$ cat src/rtl/mult_frame_accum.sv
// mult_frame_accum: sums FRAME_LEN consecutive accepted 16-bit products into
// one frame total and presents it on a registered valid/ready output port.
//
// Optional feature macro: ACC_SAT_EN (defined: the running sum saturates at
// 2^ACC_W-1 on carry out; undefined: the sum wraps modulo 2^ACC_W). In both
// builds ovf reports that the frame total exceeded ACC_W bits.
//
// Ports:
//   clk        in   clock, rising edge
//   rst        in   synchronous active-low reset
//   in_valid   in   product valid this cycle
//   in_ready   out  product can be accepted this cycle (combinational)
//   product    in   16-bit multiplier output sample
//   clr        in   synchronous clear of the partial frame
//   out_valid  out  frame total available (registered)
//   out_ready  in   downstream accepts the frame total
//   acc_out    out  frame total (registered)
//   ovf        out  frame total overflowed ACC_W (registered with acc_out)
module mult_frame_accum #(
   parameter int unsigned FRAME_LEN = 16,
   parameter int unsigned ACC_W     = 20
) (
   input  logic             clk,
   input  logic             rst,
   input  logic             in_valid,
   output logic             in_ready,
   input  logic [15:0]      product,
   input  logic             clr,
   output logic             out_valid,
   input  logic             out_ready,
   output logic [ACC_W-1:0] acc_out,
   output logic             ovf
);

   localparam int unsigned CNT_W = $clog2(FRAME_LEN + 1);
   localparam int unsigned SUM_W = ACC_W + 1;

   typedef enum logic [1:0] {
      IDLE  = 2'd0,
      ACCUM = 2'd1,
      HOLD  = 2'd2
   } state_t;

   state_t             state_q, state_d;
   logic [ACC_W-1:0]   acc_q, acc_d;
   logic [CNT_W-1:0]   cnt_q, cnt_d;
   logic               ovf_run_q, ovf_run_d;
   logic               out_valid_q, out_valid_d;
   logic [ACC_W-1:0]   acc_out_q, acc_out_d;
   logic               ovf_q, ovf_d;

   logic               accept;
   logic               drain;
   logic [SUM_W-1:0]   sum;
   logic               carry;
   logic [ACC_W-1:0]   add_res;

   // Input handshake: HOLD only takes a new sample when the total drains
   // in the same cycle, so a new frame can start with no bubble.
   always_comb begin
      in_ready = 1'b0;
      if (rst && !clr) begin
         if (state_q == HOLD) begin
            in_ready = out_ready;
         end else begin
            in_ready = 1'b1;
         end
      end
   end

   assign accept = in_valid & in_ready;
   assign drain  = out_valid_q & out_ready;

   // One extra bit catches the carry out of the accumulator width.
   assign sum   = SUM_W'(acc_q) + SUM_W'(product);
   assign carry = sum[ACC_W];

`ifdef ACC_SAT_EN
   // Clamp on carry; once at the max value every later add carries or adds
   // zero, so the clamp holds for the rest of the frame.
   assign add_res = carry ? {ACC_W{1'b1}} : sum[ACC_W-1:0];
`else
   assign add_res = sum[ACC_W-1:0];
`endif

   // Next-state and output logic.
   always_comb begin
      state_d     = state_q;
      acc_d       = acc_q;
      cnt_d       = cnt_q;
      ovf_run_d   = ovf_run_q;
      out_valid_d = out_valid_q;
      acc_out_d   = acc_out_q;
      ovf_d       = ovf_q;

      case (state_q)
         IDLE: begin
            if (accept) begin
               acc_d     = ACC_W'(product);
               cnt_d     = CNT_W'(1);
               ovf_run_d = 1'b0;
               state_d   = ACCUM;
            end
         end
         ACCUM: begin
            if (accept) begin
               if (cnt_q == CNT_W'(FRAME_LEN - 1)) begin
                  acc_out_d   = add_res;
                  ovf_d       = ovf_run_q | carry;
                  out_valid_d = 1'b1;
                  acc_d       = '0;
                  cnt_d       = '0;
                  ovf_run_d   = 1'b0;
                  state_d     = HOLD;
               end else begin
                  acc_d     = add_res;
                  cnt_d     = cnt_q + CNT_W'(1);
                  ovf_run_d = ovf_run_q | carry;
               end
            end
         end
         HOLD: begin
            if (drain) begin
               out_valid_d = 1'b0;
               if (accept) begin
                  acc_d     = ACC_W'(product);
                  cnt_d     = CNT_W'(1);
                  ovf_run_d = 1'b0;
                  state_d   = ACCUM;
               end else begin
                  state_d = IDLE;
               end
            end
         end
         default: begin
            state_d = IDLE;
         end
      endcase

      // Clear drops the partial frame only; a pending total still drains.
      if (clr) begin
         acc_d     = '0;
         cnt_d     = '0;
         ovf_run_d = 1'b0;
         if (state_q != HOLD) begin
            state_d = IDLE;
         end
      end
   end

   // State and output registers.
   always_ff @(posedge clk) begin
      if (!rst) begin
         state_q     <= IDLE;
         acc_q       <= '0;
         cnt_q       <= '0;
         ovf_run_q   <= 1'b0;
         out_valid_q <= 1'b0;
         acc_out_q   <= '0;
         ovf_q       <= 1'b0;
      end else begin
         state_q     <= state_d;
         acc_q       <= acc_d;
         cnt_q       <= cnt_d;
         ovf_run_q   <= ovf_run_d;
         out_valid_q <= out_valid_d;
         acc_out_q   <= acc_out_d;
         ovf_q       <= ovf_d;
      end
   end

   assign out_valid = out_valid_q;
   assign acc_out   = acc_out_q;
   assign ovf       = ovf_q;

endmodule

$ cat config.mk
export PLATFORM = asap7
export DESIGN_NAME = mult_frame_accum
export DESIGN_NICKNAME = d
export VERILOG_FILES = /design/src/rtl/mult_frame_accum.sv
export SDC_FILE = /design/constraint.sdc
export NUM_CORES = 1
export LEC_CHECK = 0
export BUFFER_PORTS_ARGS = -buffer_cell BUFx2_ASAP7_75t_R
export CAP_MARGIN = 25
export CORE_UTILIZATION = 45
export CORNER = WC
export DETAILED_ROUTE_END_ITERATION = 12
export HOLD_SLACK_MARGIN = 6.0
export PLACE_DENSITY = 0.72
export SKIP_CTS_REPAIR_TIMING = 1
export SYNTH_ARGS = -nofsm -noshare
export SYNTH_HDL_FRONTEND = slang
export SYNTH_SLANG_ARGS = --single-unit
$ cat constraint.sdc
# times in ps, capacitances in fF
create_clock -name clk -period 946 [get_ports clk]
set_input_delay 141.9 -clock clk [delete_from_list [all_inputs] [get_ports clk]]
set_output_delay 141.9 -clock clk [all_outputs]
set_load 2 [all_outputs]
Word-level counts from Yosys, hierarchy flattened --
Cells that the tools add are included.
Storage, ports and cells: bits in registers 50, input port bits 21
Cells by class: bitwise logic cells 4, reductions and logical operators 9, equal/unequal tests 7, $add $sub $neg 2, multiplexer cells 29
Operators by type and width (count):
- $mux 20 | 4
- $pmux 20 s3 | 1
- $add 20x16->21 | 1
- $mux 5 | 4
- $pmux 5 s3 | 1
- $mux 2 | 6
- $mux 1 | 10
- $ne 2x2->1 const B | 4
- $pmux 2 s3 | 1
- $reduce_and 3->1 | 2
- $add 5x1->5 const B | 1
- $eq 5x4->1 const B | 1
- $reduce_and 4->1 | 1
- $pmux 1 s3 | 1
- $reduce_bool 3->1 | 1
- $and 1x1->1 | 2
- $eq 2x1->1 const B | 1
- $eq 2x2->1 const B | 1
- $logic_not 2->1 | 1
- $pmux 1 s2 | 1
- $reduce_bool 2->1 | 1
- $reduce_or 2->1 | 1
- $logic_and 1x1->1 | 1
- $logic_not 1->1 | 1
- other kinds (2) | 2

Longest topological paths before layout --
Gate-level depths: netlist of the first run.
word-level depth 9, mapped depth 11, mapped depth without buffers 10

Worst setup path before layout of the first run --
No wires, ideal clock.
kind input to register, from input port product[0], to register acc_out_q[16] (netlist: acc_out[16]), arrival time 556.9 ps, stages on the path 10, setup time 26.8 ps, setup slack 362.3 ps, cells stage by stage AND2x2 -> FAx1 -> INVx1 -> MAJx2 -> MAJx2 -> AO21x2 -> AOI221x1 -> XNOR2x1 -> OA211x2 -> BUFx6f
Between the ends: cells in the longest elaborated chain, start to end 1
Ends and longest elaborated chain:
- start: declaration | line 27 | input logic [15:0] product,
- $add 20x16->21 | line 75 | assign sum = SUM_W'(acc_q) + SUM_W'(product);
- end signal: assignment | line 167 | acc_out_q <= acc_out_d;
- end: declaration | line 49 | logic [ACC_W-1:0] acc_out_q, acc_out_d;
No other way between the ends. A chain may end at the register's enable or synchronous reset.

Worst setup path after layout of the first run --
from input port rst, to register acc_out_q[15] (netlist: acc_out[15])
Between the ends: cells in the longest elaborated chain, start to end 4
Ends and longest elaborated chain:
- start: declaration | line 24 | input logic rst,
- $logic_and 1x1->1 | line 62 | if (rst && !clr) begin
- $mux 1 | line 62
- $and 1x1->1 | line 71 | assign accept = in_valid & in_ready;
- $reduce_and 3->1 (no source line)
Several ways; a longest one is shown, not always the timed one.

==> impl_metrics.toml, run 1 <==
[worst_setup_path]
path_class = "input pin to flop"
arrival_ps = 704
cp_cell_sequence = "BUFx2, AND2x2, AND3x1, NAND2x1, OR3x1, NOR2x1, OR3x1"
worst_path_most_repeated_cell = "OR3x1"
worst_r2r_endpoint = "acc_out[18]"
ff2ff_path_depth = 10
cpMaxStageDelayCell = "NAND2x1"
r2r-start = "acc_q[0]"
critPathTopFamily = "simple AND/OR/NAND/NOR gates"
worstPathMaxFanout = 37
rrSetupSlack_ps = 347
crit_required_ps = 1013
path_buf_inv = 1
setup.worst_path.end_class = "flop"
startpoint_type = "input pin"
max_stage_delay_ps = 120

[power]
peakVddDrop_mv = 0.834
p_seq_share_pct = 54.4
clkPwrFrac_pct = 30.0
p_comb_share_pct = 15.7
intPower_uw = 65.8
pwr_density_cell_nw_per_um2 = 1620
leakagePower_uw = 0.740
swShare_pct = 27.1
power_switching_uw = 24.7

[clock_network]
cts_root_buf = "BUFx4"
htree_levels = 2
cts_tree = "done"
path_clk_slew_ps = 45
cts_buffers = 5
clk_latency_ps = 89
cts.path.max_buffers = 2
clock_sinks = 50

[cells_and_area]
nets = 471
drive_gt1_share_pct = 42.2
layout_common_cells = "INVx1, DFFHQNx1, BUFx2"
antenna_cells = 0
syn_to_final_growth_pct = 7.18
fin_util_pct = 49.8
fill_cells = 612
mostFrequentLayoutCell = "INVx1"

[routing]
num_vias = 3992
wirelength_um = 1080
dr.first_iter.drc_count = 127
drc = 0
wl_per_cell_um = 2.05
via_per_inst = 7.56
drt-pass1-iter-count = 4
final_antenna_net_count = 0

[synthesis]
ys_seq_area_share_pct = 27.7
synth.avg_cell_area_um2 = 0.121
synth_comb_area_leader = "compound AO/OA/AOI/OAI gates"
synth-xor-area-share_pct = 8.73
synth-async-reset-ratio_pct = 0
synth_compound_area_share_pct = 29.8
synth_ff_type = "DFFHQNx1"
syn_area_um2 = 52.6
synth_area_leaders = "DFFHQNx1, AND2x2, INVx1"
synthCells = 434
ys_warn_count = 1
ys_ff_latch = 50
synth.top_cell.area_share_pct = 27.7
synth_nets = 456
synthSimpleGateAreaFrac_pct = 22.3
ys_types = 40
synth_fa_ha_area_share_pct = 1.39
yosys.area.top_type = "DFFHQNx1"

[timing]
grt_setup_unrepaired = "no"
fin_worst_skew_ps = 7.15
final.setup.tns_ps = 0
setup_viol = 0
min_period_ps = 637
tightest_slew_ps = 259
holdWs_ps = 97.3
max_freq_mhz = 1570
hold_viol_final = 0
slew_headroom_pct = 19.1
final_max_slew_viol_count = 0
period_share_pct = 67.3

[global_route]
grt_max_degree = 38
grt_use_m3_pct = 16.3
grt-busiest-layer = "M2"
grtUsageTotal_pct = 8.03
grt_overflow = 0
use_m2_pct = 18.6
grt_pass1_vias = 3677
globalRoutem4Util_pct = 1.70
grt_pass1_wl_um = 1730

[floorplan]
dieHeight_um = 12.8
die_area_um2 = 164
core_um2 = 113
rows = 39
start_util_pct = 46.5
dieWidth_um = 12.8
pin_count = 44

[min_path]
hold_class = "flop to flop"
min_path_cells = 2
worstHoldStart = "cnt_q[4]"
whs_endpoint = "cnt_q[4]"

[place]
gp_congestion = 0.542
portBuffers = 43
dp_hpwl_um = 799

[run_status]
status = "completed"

[run]
max-cap-violations = 0
-- per-stage QoR --
stage | area [µm²] | instances | power, µW | worst slack, ps
after floorplan | 52.6 | 434 | 62.9 | 362
final | 56.4 | 528 | 91.2 | 309
after CTS | 56.4 | 528 | 91.4 | 316
after global placement | 55.4 | 520 | 65.9 | 239
after detailed placement | 55.4 | 520 | 66.0 | 220
after global routing | 56.4 | 528 | 93.5 | 283
-- power by group through the flow --
| stage | combinational (µW) | clock (µW) | sequential, µW |
|---|---|---|---|
| after floorplan | 11.1 | 0 | 51.8 |
| after global placement | 14.1 | 0 | 51.8 |
| after detailed placement | 14.2 | 0 | 51.8 |
| after CTS | 14.2 | 27.6 | 49.6 |
| after global routing | 14.9 | 29.0 | 49.6 |
| final | 14.3 | 27.3 | 49.6 |
-- Yosys cell counts (2+ instances only) --
| master | number |
|---|---|
| AO222x2 | 9 |
| AO221x1 | 2 |
| AND4x1 | 9 |
| AO22x1 | 17 |
| OR4x1 | 2 |
| BUFx2 | 33 |
| OA211x2 | 20 |
| AND2x2 | 41 |
| AND5x1 | 3 |
| XNOR2x1 | 7 |
| NOR2x1 | 6 |
| NAND2x1 | 7 |
| AO21x2 | 3 |
| OR3x1 | 13 |
| AO21x1 | 28 |
| AO32x1 | 16 |
| AND4x2 | 6 |
| XOR2x2 | 7 |
| OR2x2 | 10 |
| OA31x2 | 5 |
| INVx1 | 58 |
| AOI21x1 | 4 |
| XNOR2x2 | 14 |
| OA21x2 | 14 |
| MAJx2 | 4 |
| DFFHQNx1 | 50 |
| AOI211x1 | 3 |
| AND3x1 | 28 |
| BUFx3 | 2 |
| OAI21x1 | 3 |
-- layout make-up --
type | count | area (µm²) | share of cell area [%]
multi-input combinational | 289 | 32.7 | 58.0
sequential | 50 | 14.6 | 25.9
timing repair buffer | 44 | 3.21 | 5.69
inverter | 59 | 2.60 | 4.60
tap | 78 | 2.27 | 4.03
clock buffer | 6 | 0.627 | 1.11
clock inverter | 2 | 0.394 | 0.698
-- routing by layer --
metal | vias to the layer above | wire (µm)
M5 | 0 | 30
M6 | 0 | 0
M7 | - | 0
M3 | 214 | 537
M2 | 2188 | 416
M4 | 34 | 98
M1 | 1556 | -
-- flip-flops by register name, summed over array words and instances, names as in the netlist --
| signal | count |
|---|---|
| ovf_run_q | 1 |
| state_q | 2 |
| acc_q | 20 |
| cnt_q | 5 |
| out_valid | 1 |
| ovf | 1 |
| acc_out | 20 |
-- worst max-delay path by stage --
| stage | startpoint | endpoint | slack, ps | cells after the start |
|---|---|---|---|---|
| global route | rst | acc_out[15] | 283 | 7 |
| global placement | rst | acc_out[15] | 239 | 7 |
| detailed placement | rst | acc_out[15] | 220 | 7 |
| CTS | rst | acc_out[15] | 316 | 7 |
| finish | rst | acc_out[15] | 309 | 7 |
| floorplan | product[0] | acc_out[16] | 362 | 10 |
-- worst min-delay path, cell delays in order, from the launching register on --
cell,delay [ps]
DFFHQNx1,83
INVx1,17
AND3x1,24
-- logic make-up after synthesis --
family,after synthesis
AO/OA/AOI/OAI,128
XOR/XNOR,28
adder cells (fa/ha/maj),5
buffers and inverters,95
flip-flops,50
AND/OR/NAND/NOR,128
Power figures use the tool's default switching activity.
==> run 2, diff against run 1 <==
==> constraint.sdc (replaced) <==
# times in ps, capacitances in fF
create_clock -name clk -period 630 [get_ports clk]
set_input_delay 94.5 -clock clk [delete_from_list [all_inputs] [get_ports clk]]
set_output_delay 94.5 -clock clk [all_outputs]
set_load 2 [all_outputs]
==> run 2 against run 1 <==
Compared with the run above:
- sequential share of layout area down 0.073 points
- worst hold slack worse by 31 ps
- power increased by 53%
- cell count grew 0.76%
- clock power up 60%
- global-route usage is 0.17 points lower
- first-iteration DRC count fell by 24%
- flip-flop and latch count unchanged
- clock-buffer cell count up 1
- critical path type is now flop to flop
==> impl_metrics.toml, run 2 (synthesis results as in run 1) <==
[worst_setup_path]
worstPathMaxFanout = 6
cpMaxStageDelayCell = "DFFHQNx1"
startpoint_type = "flop"
max_stage_delay_ps = 96
critPathTopFamily = "compound AO/OA/AOI/OAI gates"
path_class = "flop to flop"
crit_required_ps = 697
worstSetupPathDepth = 10
setup.worst_path.end_class = "flop"
ff2ff_path_depth = 10
path_buf_inv = 2
cp_cell_sequence = "INVx1, AND2x2, FAx1, INVx1, MAJx2, MAJx2, AO21x2, AOI221x1, OA31x2, OA31x2"
arrival_ps = 648

[routing]
wirelength_um = 1060
drt-pass1-iter-count = 4
wl_m2_um = 417
final_antenna_net_count = 0
m4_length_um = 90
dr.first_iter.drc_count = 96
drc = 0
via_per_inst = 7.46
wl_m3_um = 520
num_vias = 3968
wl_per_cell_um = 2.00

[timing]
hold_viol_final = 0
period_share_pct = 92.3
min_period_ps = 582
tightest_slew_ps = 246
final_max_slew_viol_count = 0
fin_worst_skew_ps = 5.78
final.setup.tns_ps = 0
setup_viol = 0
max_freq_mhz = 1720
slew_headroom_pct = 23.3
grt_setup_unrepaired = "no"

[power]
swShare_pct = 26.1
peakVddDrop_mv = 1.36
intPower_uw = 102
clkPwrFrac_pct = 31.3
power_switching_uw = 36.3
p_comb_share_pct = 15.3
pwr_density_cell_nw_per_um2 = 2470
p_seq_share_pct = 53.4
leakagePower_uw = 0.748

[cells_and_area]
nets = 475
postLayoutCellArea_um2 = 56.6
layout_common_cells = "INVx1, DFFHQNx1, BUFx2"
mostFrequentLayoutCell = "INVx1"
syn_to_final_growth_pct = 7.48
antenna_cells = 0
drive_gt1_share_pct = 42.7

[floorplan]
die_area_um2 = 164
dieHeight_um = 12.8
dieWidth_um = 12.8
pin_count = 44
start_util_pct = 46.5
core_um2 = 113
rows = 39

[clock_network]
cts.path.max_buffers = 2
cts_tree = "done"
clk_latency_ps = 86
path_clk_slew_ps = 44
cts_root_buf = "BUFx4"
cts_buffers = 5
clock_sinks = 50
htree_levels = 2

[global_route]
grt_max_degree = 37
grt_pass1_vias = 3656
grt_overflow = 0
grtUsageTotal_pct = 7.86
grt_pass1_wl_um = 1700

[min_path]
hold_class = "input pin to flop"
min_path_cells = 3

[place]
dp_hpwl_um = 781
gp_congestion = 0.547
portBuffers = 43
placed_area_um2 = 55.7

[run]
max-cap-violations = 0

[run_status]
status = "completed"
-- run 2: stage by stage --
stage | setup WS, ps | std cells | util, % | hold WS, ps | power, µW
5_1_grt | 24.2 | 532 | 50.0 | 64.2 | 143
2_1_floorplan | 74.4 | 434 | - | 91.4 | 94.1
6_report | 48.2 | 532 | 50.0 | 66.5 | 139
4_1_cts | 50.8 | 532 | 50.0 | 64.8 | 140
3_3_place_gp | 46.8 | 524 | 49.2 | 94.5 | 98.9
3_5_place_dp | 40.9 | 524 | 49.2 | 95.3 | 99.0
-- run 2: worst paths after layout --
kind / slack (ps) / start / end
worst min register to register: 98 / cnt_q[4] / cnt_q[4]
worst max register to register: 48 / acc_q[0] / acc_out[18]
worst max-delay path: 48 / acc_q[0] / acc_out[18]
worst min-delay path: 66 / clr / acc_q[15]
-- run 2: worst reg2reg max path, stage by stage, from the launching register on --
cell,delay [ps]
DFFHQNx1,96
INVx1,28
AND2x2,39
FAx1,41
INVx1,27
MAJx2,48
MAJx2,46
AO21x2,50
AOI221x1,78
OA31x2,71
OA31x2,38
-- run 2: metal layers --
| metal | track usage (%) | part of all wire [%] |
|---|---|---|
| M6 | 0 | 0 |
| M4 | 1.94 | 8.5 |
| M3 | 15.9 | 49 |
| M2 | 18.1 | 39 |
| M7 | 0 | 0 |
| M5 | 2.28 | 3.2 |
-- run 2: cell type report --
| cell class | count | area [µm²] |
|---|---|---|
| fillers | 617 | 56.6 |
| multi-input cells | 289 | 32.7 |
| flip-flops and latches | 50 | 14.6 |
| repair buffers | 48 | 3.50 |
| inverters | 59 | 2.60 |
| well taps | 78 | 2.27 |
| clock buffers | 7 | 0.787 |
| clock inverters | 1 | 0.102 |
-- run 2: power by group through the flow --
stage               sequential, µW  clock, µW  combinational (µW)
floorplan                     77.7          0                16.4
global placement              77.7          0                21.2
detailed placement            77.7          0                21.3
CTS                           74.4       43.9                21.3
global route                  74.4       46.4                22.4
finish                        74.4       43.6                21.4
